--- config.mk ---
export PLATFORM = asap7
export DESIGN_NAME = pixel_readout_ctrl
export DESIGN_NICKNAME = d
export VERILOG_FILES = /design/src/rtl/pixel_readout_ctrl.sv
export SDC_FILE = /design/constraint.sdc
export NUM_CORES = 1
export LEC_CHECK = 0
export BUFFER_PORTS_ARGS = -buffer_cell BUFx2_ASAP7_75t_R
export CAP_MARGIN = 20
export CORE_MARGIN = 1
export CORE_UTILIZATION = 50
export CORNER = TC
export CTS_CLUSTER_SIZE = 40
export DETAILED_ROUTE_END_ITERATION = 8
export HOLD_SLACK_MARGIN = 15.0
export PLACE_DENSITY = 0.87
export SYNTH_ARGS = -nofsm -noshare
export SYNTH_HDL_FRONTEND = slang
export SYNTH_SLANG_ARGS = --single-unit
--- constraint.sdc ---
# times in ps, capacitances in fF
create_clock -name clk -period 310 [get_ports clk]
set_input_delay 31 -clock clk [delete_from_list [all_inputs] [get_ports clk]]
set_output_delay 31 -clock clk [all_outputs]
set_load 0.5 [all_outputs]
--- src/rtl/pixel_readout_ctrl.sv ---
// pixel_readout_ctrl: runs one erase/expose/convert/readout frame on the pixel
// array. During conversion it drives the count onto the shared DATA bus.
// During readout it walks every pixel address, samples the latched code and
// streams it out over a valid/ready handshake.
module pixel_readout_ctrl #(
  parameter int ROWS          = 2,
  parameter int COLS          = 2,
  parameter int ADDR_BITS     = 2,
  parameter int ERASE_CYCLES  = 5,
  parameter int EXPOSE_CYCLES = 255,
  parameter int SETTLE_CYCLES = 2
) (
  input  logic                 clk,
  input  logic                 reset,
  input  logic                 start,
  output logic                 erase,
  output logic                 expose,
  output logic                 ramp,
  output logic                 read,
  output logic [ADDR_BITS-1:0] pixel_addr,
  output logic [7:0]           data_out,
  output logic                 data_oe,
  input  logic [7:0]           data_in,
  output logic [7:0]           pix_data,
  output logic [ADDR_BITS-1:0] pix_addr,
  output logic                 pix_valid,
  input  logic                 pix_ready,
  output logic                 busy,
  output logic                 frame_done
);

  localparam int CONVERT_CYCLES = 256;
  localparam int MAX_A   = (ERASE_CYCLES > EXPOSE_CYCLES) ? ERASE_CYCLES : EXPOSE_CYCLES;
  localparam int MAX_B   = (SETTLE_CYCLES > CONVERT_CYCLES) ? SETTLE_CYCLES : CONVERT_CYCLES;
  localparam int MAX_LEN = (MAX_A > MAX_B) ? MAX_A : MAX_B;
  localparam int CNT_W   = $clog2(MAX_LEN) + 1;

  localparam logic [CNT_W-1:0]     ERASE_LAST   = CNT_W'(ERASE_CYCLES - 1);
  localparam logic [CNT_W-1:0]     EXPOSE_LAST  = CNT_W'(EXPOSE_CYCLES - 1);
  localparam logic [CNT_W-1:0]     CONVERT_LAST = CNT_W'(CONVERT_CYCLES - 1);
  localparam logic [CNT_W-1:0]     SETTLE_LAST  = CNT_W'(SETTLE_CYCLES - 1);
  localparam logic [ADDR_BITS-1:0] LAST_ADDR    = ADDR_BITS'(ROWS * COLS - 1);

  typedef enum logic [2:0] {
    S_IDLE,
    S_ERASE,
    S_EXPOSE,
    S_CONVERT,
    S_TURN,
    S_READ_SETTLE,
    S_READ_HOLD
  } state_t;

  state_t           state;
  logic [CNT_W-1:0] cnt;  // shared phase counter, cleared on every phase entry

  // Frame sequencer: state, phase counter and every registered output.
  // NOTE: clocked logic uses non-blocking assignments only, so each register
  // is computed from pre-edge values regardless of statement order.
  always_ff @(posedge clk or posedge reset) begin
    if (reset) begin
      state      <= S_IDLE;
      cnt        <= '0;
      erase      <= 1'b0;
      expose     <= 1'b0;
      ramp       <= 1'b0;
      read       <= 1'b0;
      pixel_addr <= '0;
      data_out   <= '0;
      data_oe    <= 1'b0;
      pix_data   <= '0;
      pix_addr   <= '0;
      pix_valid  <= 1'b0;
      busy       <= 1'b0;
      frame_done <= 1'b0;
    end else begin
      frame_done <= 1'b0;
      case (state)
        S_IDLE: begin
          if (start) begin
            state <= S_ERASE;
            erase <= 1'b1;
            busy  <= 1'b1;
            cnt   <= '0;
          end
        end

        S_ERASE: begin
          if (cnt == ERASE_LAST) begin
            state  <= S_EXPOSE;
            erase  <= 1'b0;
            expose <= 1'b1;
            cnt    <= '0;
          end else begin
            cnt <= cnt + CNT_W'(1);
          end
        end

        S_EXPOSE: begin
          if (cnt == EXPOSE_LAST) begin
            state    <= S_CONVERT;
            expose   <= 1'b0;
            ramp     <= 1'b1;
            data_oe  <= 1'b1;
            data_out <= '0;
            cnt      <= '0;
          end else begin
            cnt <= cnt + CNT_W'(1);
          end
        end

        // The count on the bus steps once per cycle and never wraps in-phase.
        S_CONVERT: begin
          if (cnt == CONVERT_LAST) begin
            state    <= S_TURN;
            ramp     <= 1'b0;
            data_oe  <= 1'b0;
            data_out <= '0;
            cnt      <= '0;
          end else begin
            data_out <= data_out + 8'd1;
            cnt      <= cnt + CNT_W'(1);
          end
        end

        // One idle cycle so the controller releases DATA before pixels drive it.
        S_TURN: begin
          state      <= S_READ_SETTLE;
          read       <= 1'b1;
          pixel_addr <= '0;
          cnt        <= '0;
        end

        S_READ_SETTLE: begin
          if (cnt == SETTLE_LAST) begin
            state     <= S_READ_HOLD;
            pix_data  <= data_in;
            pix_addr  <= pixel_addr;
            pix_valid <= 1'b1;
          end else begin
            cnt <= cnt + CNT_W'(1);
          end
        end

        S_READ_HOLD: begin
          if (pix_ready) begin
            pix_valid <= 1'b0;
            if (pixel_addr != LAST_ADDR) begin
              state      <= S_READ_SETTLE;
              pixel_addr <= pixel_addr + ADDR_BITS'(1);
              cnt        <= '0;
            end else begin
              state      <= S_IDLE;
              read       <= 1'b0;
              pixel_addr <= '0;
              pix_data   <= '0;
              pix_addr   <= '0;
              busy       <= 1'b0;
              frame_done <= 1'b1;
              cnt        <= '0;
            end
          end
        end

        default: begin
          state <= S_IDLE;
        end
      endcase
    end
  end

endmodule

==> impl_results.md, run 1 <==
- Status: finished clean
- Max-Cap Viols: 0
- Root buffer cell: BUFx2
- Mapped Area: 31.9 um^2
- RR Startpoint: cnt[4]
- M3 wire length: 341 um
- Clock buffers created by TritonCTS: 5
- CP endpoint kind: flop
- Reg2reg setup slack: 2 ps
- ANT cells: 0
- Final hold vios: 0
- Final GP Congestion: 0.571
- CTS tree: built
- Via/cell ratio: 6.34
- Vias in the first global route: 2432
- DRC viols: 0
- Antenna-violating nets left: 0
- DPL Wire Length: 486 um
- Drt wl/cell: 1.58 um
- CP arrival: 347 ps
- Area share of the largest cell type after synthesis: 0.463
- Chip height: 9.99 um
- Final WS setup: 1.59 ps
- Port bufs: 39
- Post-Synthesis Cells: 243
- Grt ovf: 0
- Total of warnings raised by yosys: 1
- Adder-cell share of the synthesized area: 0
- Setup TNS: 0 ps
- Final core occ: 0.659
- HP Start: data_in[6]
- GRT Total Usage: 0.0804
- Post-synthesis simple-gate area fraction: 0.236
- Synth cell types: 30
- Hold Path Class: in -> reg
- CTS sink count: 39
- Clock skew: 4.54 ps
- Largest family of logic cells by synthesized area: simple AND/OR/NAND/NOR gates
- RR Endpoint: data_out[3]
- Slew Viols, Final: 0
- RSZ-0062 raised after global routing: true
- Chip width: 9.99 um
- Syn Area/Cell: 0.131 um^2
- Skew-Pair Late Insertion Delay: 54 ps
- Post-synthesis compound-gate area fraction: 0.217
- Post-route cell area: 41.0 um^2
- Crit Path Category: reg -> reg
- Yosys top cell by area: DFFASRHQNx1
- Main area contributors after synthesis: DFFASRHQNx1, AO21x1, AND3x1
- Post-DP Area: 39.2 um^2
- Vias post-DR: 2601
- # rows: 29
- Detailed Route Iter0 Violations: 63
- Nets@finish: 363
- Clk buf depth: 2
- Full die area: 99.8 um^2
- Worst rel slew slack: 0.630
- Synth Register Bits: 39
- Worst Hold End: pix_data[6]
- R2R depth: 7
- First-pass GRT wire length: 1060 um
- Sequential area share after synthesis: 0.463
- H-tree levels: 2
- Wire length on M2: 224 um
- Fin crit share: 0.995
- Worst slack, placed: 6.56 ps
- FMAX: 3240 MHz
- Hold depth: 4
- Number of top-level pins: 40
- Area Overhead vs Synth: 28.4%
- Minimum clock period: 308 ps
- XOR/XNOR share of the synthesized area: 0
- Actual slew at the worst max-slew pin: 118 ps
- Routed WL: 647 um
- Largest net degree at the start of global routing: 40
- Setup-failing EPs final: 0
- Clk slew on worst S/H paths: 36 ps
- P per Cell Area: 16300 nW/um^2
- Crit-path max FO: 3
- VDD IR max: 4.81 mV
- Initial Util: 0.513
- Routed wl M4: 67 um
- Startpoint Class: flop
- Share of cells above drive strength 1: 0.324
- Req. time, crit path: 349 ps
- Core outline area: 62.2 um^2
- Leakage: 31.2 nW
- First-pass iteration count of the detailed router: 4
sequential cells by signal, indices dropped and copies added (netlist names):
register / count
erase: 1
pixel_addr: 2
pix_data: 8
pix_valid: 1
busy: 1
expose: 1
pix_addr: 2
data_out: 8
data_oe: 1
read: 1
frame_done: 1
cnt: 9
state: 3
power breakdown:
group,internal [mW],total (mW),switching (mW),leakage [nW]
clock network,0.0223,0.0721,0.0498,0.563
registers,0.179,0.214,0.0352,6.14
logic,0.183,0.383,0.199,24.5
total,0.385,0.669,0.284,31.2
routing by layer:
metal	up-vias	GRT usage	share of wire
M1	997	-	-
M2	1404	0.170	0.35
M3	181	0.177	0.53
M4	19	0.0218	0.10
M5	0	0.0193	0.020
M6	0	0	0
M7	-	0	0
worst max-delay path, stage by stage (launching register included):
cell and delay [ps]:
DFFASRHQNx1 68, OR4x1 45, OR5x1 58, BUFx3 26, AOI21x1 15, AND5x1 42
AO21x1 17, AO22x1 21
placed cells by master, fill, tap and decap left out, types with 8 or more instances in the layout:
cell,n
AND2x2,9
NOR2x1,8
AND3x1,21
INVx1,44
DFFASRHQNx1,39
AO21x1,34
NAND2x1,11
BUFx2,56
BUFx3,23
OR3x1,10
TIEHIx1,39
logic make-up (layout without fill, tap and decap cells):
family          after synthesis  after routing
other cells                   1             39
compound gates               68             68
flops                        39             39
simple gates                 81             81
buf+inv                      54            125
through the flow:
step | power [mW] | hold WS (ps) | instances
after floorplan | 0.503 | 44.7 | 281
after global placement | 0.584 | 58.6 | 389
after detailed placement | 0.591 | 59.4 | 389
after CTS | 0.663 | 18.8 | 408
after global routing | 0.694 | 15.7 | 410
final | 0.669 | 19.3 | 410
Yosys cell counts, drive strengths merged:
| cell | instances |
|---|---|
| OR5 | 1 |
| TIEHI | 1 |
| AO21 | 38 |
| OR4 | 4 |
| AND4 | 6 |
| NOR2 | 8 |
| OR2 | 6 |
| AO22 | 2 |
| AND5 | 2 |
| AOI211 | 1 |
| AO32 | 5 |
| INV | 44 |
| NAND2 | 11 |
| AND3 | 22 |
| AOI21 | 5 |
| NAND3 | 1 |
| OAI21 | 7 |
| DFFASRHQN | 39 |
| OA21 | 7 |
| NOR3 | 1 |
| BUF | 10 |
| OA211 | 2 |
| OAI22 | 1 |
| OR3 | 10 |
| AND2 | 9 |
final cells by class:
| cell class | instances | area (um^2) |
|---|---|---|
| Tie cell | 39 | 1.71 |
| Tap cell | 58 | 1.69 |
| Inverter | 44 | 1.92 |
| Sequential cell | 39 | 14.8 |
| Fill cell | 288 | 21.2 |
| Clock buffer | 6 | 0.437 |
| Multi-Input combinational cell | 149 | 14.6 |
| Timing Repair Buffer | 73 | 5.66 |
| Clock inverter | 2 | 0.146 |
worst max-delay path by stage:
| stage | depth (start not counted) | to | startpoint |
|---|---|---|---|
| after CTS | 7 | data_out[3] | cnt[7] |
| after floorplan | 6 | cnt[1] | cnt[5] |
| after global placement | 7 | data_out[3] | cnt[6] |
| final | 7 | data_out[3] | cnt[4] |
| after detailed placement | 7 | data_out[3] | cnt[6] |
| after global routing | 7 | data_out[3] | cnt[4] |
what timing repair did:
action,in CTS,in global routing
setup endpoints to repair,0,7
hold buffers,11,0
resized for setup,0,2
hold endpoints to repair,50,0
setup buffers,0,2
(Power assumes the default switching activity.)
==> run 2: changes to the inputs <==
--- a/config.mk
+++ b/config.mk
@@ -13,7 +13,7 @@
 export CTS_CLUSTER_SIZE = 40
 export DETAILED_ROUTE_END_ITERATION = 8
 export HOLD_SLACK_MARGIN = 15.0
-export PLACE_DENSITY = 0.87
+export PLACE_DENSITY = 0.84
 export SYNTH_ARGS = -nofsm -noshare
 export SYNTH_HDL_FRONTEND = slang
 export SYNTH_SLANG_ARGS = --single-unit
==> constraint.sdc (replaced) <==
# times in ps, capacitances in fF
create_clock -name clk -period 300 [get_ports clk]
set_input_delay 30 -clock clk [delete_from_list [all_inputs] [get_ports clk]]
set_output_delay 30 -clock clk [all_outputs]
set_load 0.5 [all_outputs]
==> run 2 against run 1 <==
  * The run now ends with setup timing unresolved
  * Critical path depth stayed put
  * Sequential cell count unchanged
  * Power grew 7.5%
  * Clock skew increased by 0.39 ps
  * Maximum frequency grew 1.2%
  * Via count increased by 2.4%
  * Non-clock buffer count grew 10
  * Worst hold slack got worse by 4.1 ps
  * Count of clock-buffer cells in the layout is 1 lower
  * Combinational power grew 10%
  * Critical endpoint is now state[0]
==> impl_results.md, run 2 (same netlist as run 1, synthesis figures left out) <==
- Status: finished with violations
- Failing checks: setup timing
- Via/cell ratio: 6.34
- Req. time, crit path: 339 ps
- Leakage: 32.8 nW
- GRT Total Usage: 0.0805
- DP Cell Count: 390
- Slew Viols, Final: 0
- ANT cells: 0
- Final WS setup: -4.85 ps
- M3 wire length: 332 um
- Post-DP Area: 39.4 um^2
- Wire length on M2: 220 um
- Clk buf depth: 2
- Clock buffers created by TritonCTS: 5
- Skew-Pair Late Insertion Delay: 54 ps
- Startpoint Class: flop
- CP arrival: 343 ps
- DRC viols: 0
- Routed wl M4: 72 um
- Setup TNS: -17.5 ps
- Largest regs: cnt (9), data_out (8), pix_data (8)
- Worst slack, placed: -3.49 ps
- CTS sink count: 39
- Commonest non-fill, non-tap cell in the layout: BUFx2
- Number of top-level pins: 40
- # rows: 29
- Chip width: 9.99 um
- Most frequent cells in the layout: BUFx2, INVx1, DFFASRHQNx1, TIEHIx1, AO21x1
- Post-Layout Cell Count: 420
- P per Cell Area: 17100 nW/um^2
- Full die area: 99.8 um^2
- Initial Util: 0.513
- Port bufs: 39
- Fin crit share: 1.02
- Max-Cap Viols: 0
- Nets@finish: 373
- RSZ-0062 raised after global routing: true
- First-pass GRT wire length: 1060 um
- Worst rel slew slack: 0.645
- CP endpoint kind: flop
- Detailed Route Iter0 Violations: 47
- First-pass iteration count of the detailed router: 3
- Minimum clock period: 305 ps
- Hold Path Class: in -> reg
- Grt ovf: 0
- Crit Path Category: reg -> reg
- Antenna-violating nets left: 0
- Clock skew: 4.93 ps
- Chip height: 9.99 um
- Final hold vios: 0
- Final GP Congestion: 0.540
- Largest net degree at the start of global routing: 40
- Post-route cell area: 42.0 um^2
- Top reg by flops: cnt
- Flip-flop count of the largest register after layout: 9
- Max layer used: M5
- Routed WL: 645 um
- Actual slew at the worst max-slew pin: 114 ps
- Clk slew on worst S/H paths: 40 ps
- H-tree levels: 2
- Root buffer cell: BUFx2
- Vias in the first global route: 2458
- Area Overhead vs Synth: 31.7%
- DPL Wire Length: 471 um
- Share of cells above drive strength 1: 0.348
- Drt wl/cell: 1.54 um
- Setup-failing EPs final: 5
- Vias post-DR: 2664
- Core outline area: 62.2 um^2
- Tot Pwr: 0.719 mW
- CTS tree: built
- VDD IR max: 4.71 mV
- FMAX: 3280 MHz
- Crit-path max FO: 4
run 2: cell count changes in the layout (fill, tap and decap cells not counted):
cell	previous run	this run
NOR2x1	8	7
AND3x2	1	0
BUFx3	23	31
NOR2x2	0	1
NAND2x2	0	1
BUFx2	56	57
INVx4	0	1
AND3x4	0	1
NAND2x1	11	10
run 2: through the flow:
| step | utilization | hold slack (ps) |
|---|---|---|
| after CTS | 0.666 | 15.9 |
| after global placement | 0.634 | 58.6 |
| after floorplan | - | 43.7 |
| final | 0.677 | 15.3 |
| after detailed placement | 0.634 | 59.7 |
| after global routing | 0.677 | 15.2 |
run 2: power by group:
| group | internal [mW] | switching [mW] |
|---|---|---|
| Combinational | 0.209 | 0.214 |
| Sequential | 0.185 | 0.0344 |
| Clock | 0.0215 | 0.0552 |
| Total | 0.416 | 0.304 |
run 2: timing repair:
| action | 4_1_cts | 5_1_grt |
|---|---|---|
| hold buffers | 11 | 2 |
| pin swaps | 5 | 4 |
| setup endpoints to repair | 7 | 13 |
| hold endpoints to repair | 50 | 2 |
| gates resized for setup | 1 | 2 |
| setup buffers | 6 | 3 |
run 2: layout make-up:
type	count	area [um^2]
Clock buffer	5	0.365
Timing Repair Buffer	83	6.50
Fill cell	306	20.1
Clock inverter	3	0.233
Tie cell	39	1.71
Tap cell	58	1.69
Sequential cell	39	14.8
Multi-Input combinational cell	149	14.8
Inverter	44	1.92
run 2: per-layer routing:
layer  GRT usage  vias to the layer above
M6             0                        0
M2         0.176                     1434
M5        0.0236                        0
M4        0.0234                       28
M1             -                     1017
M7             0                        -
M3         0.168                      185
run 2: critical path, cell delays in order (launching register included):
cell,delay (ps)
DFFASRHQNx1,72
OR4x1,46
OR5x1,52
BUFx3,27
NAND2x2,15
AND3x4,29
AND4x1,30
AO21x1,17
run 2: worst paths after layout:
kind                               endpoint  slack [ps]  cells past startpoint        from
max in group asynchronous            cnt[1]         241                      4       reset
worst min-delay path            pix_data[6]          15                      4  data_in[6]
worst min register to register         busy          56                      1        busy
worst max-delay path               state[0]          -5                      7      cnt[6]
worst max register to register     state[0]          -5                      7      cnt[6]
min in group asynchronous            expose          25                      4       reset
==> run 3: changes to the inputs <==
--- a/config.mk
+++ b/config.mk
@@ -7,6 +7,7 @@
 export LEC_CHECK = 0
 export BUFFER_PORTS_ARGS = -buffer_cell BUFx2_ASAP7_75t_R
 export CAP_MARGIN = 20
+export CORE_ASPECT_RATIO = 0.5
 export CORE_MARGIN = 1
 export CORE_UTILIZATION = 50
 export CORNER = TC
@@ -14,6 +15,7 @@
 export DETAILED_ROUTE_END_ITERATION = 8
 export HOLD_SLACK_MARGIN = 15.0
 export PLACE_DENSITY = 0.84
+export SLEW_MARGIN = 25
 export SYNTH_ARGS = -nofsm -noshare
 export SYNTH_HDL_FRONTEND = slang
 export SYNTH_SLANG_ARGS = --single-unit
==> constraint.sdc (replaced) <==
# times in ps, capacitances in fF
create_clock -name clk -period 293 [get_ports clk]
set_input_delay 29.3 -clock clk [delete_from_list [all_inputs] [get_ports clk]]
set_output_delay 29.3 -clock clk [all_outputs]
set_load 0.5 [all_outputs]
==> run 3 against run 2 <==
  * The run still ends with setup timing unresolved
  * Setup slack lost 2.7 ps
  * Sequential share of layout area rose by 0.16 points
  * Clock skew decreased by 2.0 ps
  * Non-clock buffer count down 3
  * Core utilization rose by 1.4 points
  * Sequential power up 4%
  * Wire length increased by 1.2%
  * Die area rose by 1.9%
  * Critical path type unchanged
  * Highest routed layer unchanged
  * Worst hold slack better by 3.4 ps
  * Power is 7.4% higher
==> impl_results.md, run 3 (same netlist as run 1, synthesis figures left out) <==
- Critical Path Max Stage Delay: 65 ps
- CTS tree: built
- DPL Wire Length: 481 um
- Chip height: 7.65 um
- RSZ-0062 raised after global routing: true
- CP endpoint kind: flop
- Commonest non-fill, non-tap cell in the layout: BUFx2
- Hold_ws: 18.7 ps
- ANT cells: 0
- Crit Path Category: reg -> reg
- P per Cell Area: 18500 nW/um^2
- Flip-flop count of the largest register after layout: 9
- Leakage: 33.4 nW
- # rows: 20
- Worst-path cell chain: OR4x1 > OR5x1 > BUFx6f > NAND2x2 > AND4x1 > NOR2x1 > AO32x1
- Vias post-DR: 2610
- Core outline area: 60.7 um^2
- Share of cells above drive strength 1: 0.351
- CP arrival: 354 ps
- Startpoint Class: flop
- Crit-path max FO: 4
- CP max-delay cell: DFFASRHQNx1
- Clk slew on worst S/H paths: 24 ps
- FMAX: 3330 MHz
- Antenna-violating nets left: 0
- Max-Cap Viols: 0
- Status: finished with violations
- Clk buf depth: 2
- Initial Util: 0.526
- Grt ovf: 0
- Slew Viols, Final: 0
- Most frequent cells in the layout: BUFx2, INVx1, DFFASRHQNx1, TIEHIx1, AO21x1
- M3 wire length: 347 um
- Vias in the first global route: 2452
- Clock skew: 2.92 ps
- Largest net degree at the start of global routing: 40
- CTS sink count: 39
- Minimum clock period: 301 ps
- Wire length on M2: 232 um
- Full die area: 102 um^2
- Final WS setup: -7.59 ps
- Reg2reg setup slack: -8 ps
- Setup-failing EPs final: 11
- DP Cell Count: 374
- Routed wl M4: 48 um
- First-pass iteration count of the detailed router: 4
- Final hold vios: 0
- Hold Path Class: in -> reg
- Fin crit share: 1.03
- Final core occ: 0.690
- Actual slew at the worst max-slew pin: 116 ps
- Routed WL: 653 um
- DRC viols: 0
- Clock buffers created by TritonCTS: 5
- Area Overhead vs Synth: 31.2%
- VDD IR max: 10.3 mV
- Post-Layout Cell Count: 399
- Via/cell ratio: 6.54
- Fillers: 280
- Worst rel slew slack: 0.637
- Nets@finish: 370
- Failing checks: setup timing
- Setup TNS: -42.5 ps
- Number of top-level pins: 40
- Final GP Congestion: 0.555
- Root buffer cell: BUFx4
- Port bufs: 39
- Skew-Pair Late Insertion Delay: 56 ps
- H-tree levels: 2
- Top reg by flops: cnt
- Req. time, crit path: 346 ps
- First-pass GRT wire length: 1080 um
- GRT Total Usage: 0.0811
- Detailed Route Iter0 Violations: 41
- Drt wl/cell: 1.64 um
- Chip width: 13.3 um
- Largest regs: cnt (9), data_out (8), pix_data (8)
## run 3: cell count changes in the layout (fill, tap and decap cells not counted)
cell     previous run  this run
INVx2               0         2
INVx1              44        42
NAND3x2             0         1
NAND3x1             1         0
BUFx2              57        50
BUFx3              31        29
BUFx4               0         5
INVx3               2         0
BUFx6f              0         1
BUFx8               0         2
## run 3: path summary, 6_finish.rpt
kind                            start     endpoint  cells after the start
max                            cnt[7]       cnt[3]                      7
min                        data_in[1]  pix_data[1]                      4
max reg2reg                    cnt[7]       cnt[3]                      7
min reg2reg                      busy         busy                      1
max in group asynchronous       reset       cnt[4]                      4
min in group asynchronous       reset  data_out[6]                      4
## run 3: area by class of cell
type	instances	area (um^2)	share of cell area
sequential	39	14.8	0.353
multi-input combinational	149	15.0	0.358
clock inverter	1	0.0875	0.00209
tap	40	1.17	0.0279
timing repair buffer	80	6.33	0.151
tie	39	1.71	0.0408
clock buffer	7	0.860	0.0206
inverter	44	1.95	0.0467
## run 3: repair_timing
action | 4_1_cts | 5_1_grt
resized for setup | 2 | 1
pin swaps | 5 | 9
setup buffers | 5 | 1
setup endpoints to repair | 10 | 22
hold endpoints to repair | 50 | 0
hold buffers | 11 | 0
## run 3: report_power, final
part           leakage, nW  internal (mW)  total, mW  switching [mW]
combinational         26.1          0.214      0.435           0.221
clock                 1.18         0.0553      0.109          0.0536
sequential            6.14          0.190      0.228          0.0383
total                 33.4          0.460      0.773           0.313
## run 3: metrics by stage
| step | power [mW] | area [um^2] | setup slack, ps |
|---|---|---|---|
| after floorplan | 0.545 | 33.9 | -26.8 |
| after global placement | 0.642 | 39.3 | -4.31 |
| after detailed placement | 0.649 | 39.3 | -8.38 |
| after CTS | 0.768 | 41.7 | -3.27 |
| after global routing | 0.801 | 41.9 | -13.1 |
| final | 0.773 | 41.9 | -7.59 |
## run 3: per-layer routing
| layer | vias up | track usage | share of wire |
|---|---|---|---|
| M7 | - | 0 | 0 |
| M6 | 0 | 0 | 0 |
| M5 | 0 | 0.0229 | 0.040 |
| M4 | 34 | 0.0202 | 0.074 |
| M3 | 131 | 0.180 | 0.53 |
| M2 | 1435 | 0.172 | 0.36 |
| M1 | 1010 | - | - |
## run 3: critical path, delay by kind of cell, from the launching register on
family	cells	cell delay [ps]
AO/OA/AOI/OAI	1	35
buffers and inverters	1	24
flip-flops	1	65
AND/OR/NAND/NOR	5	173
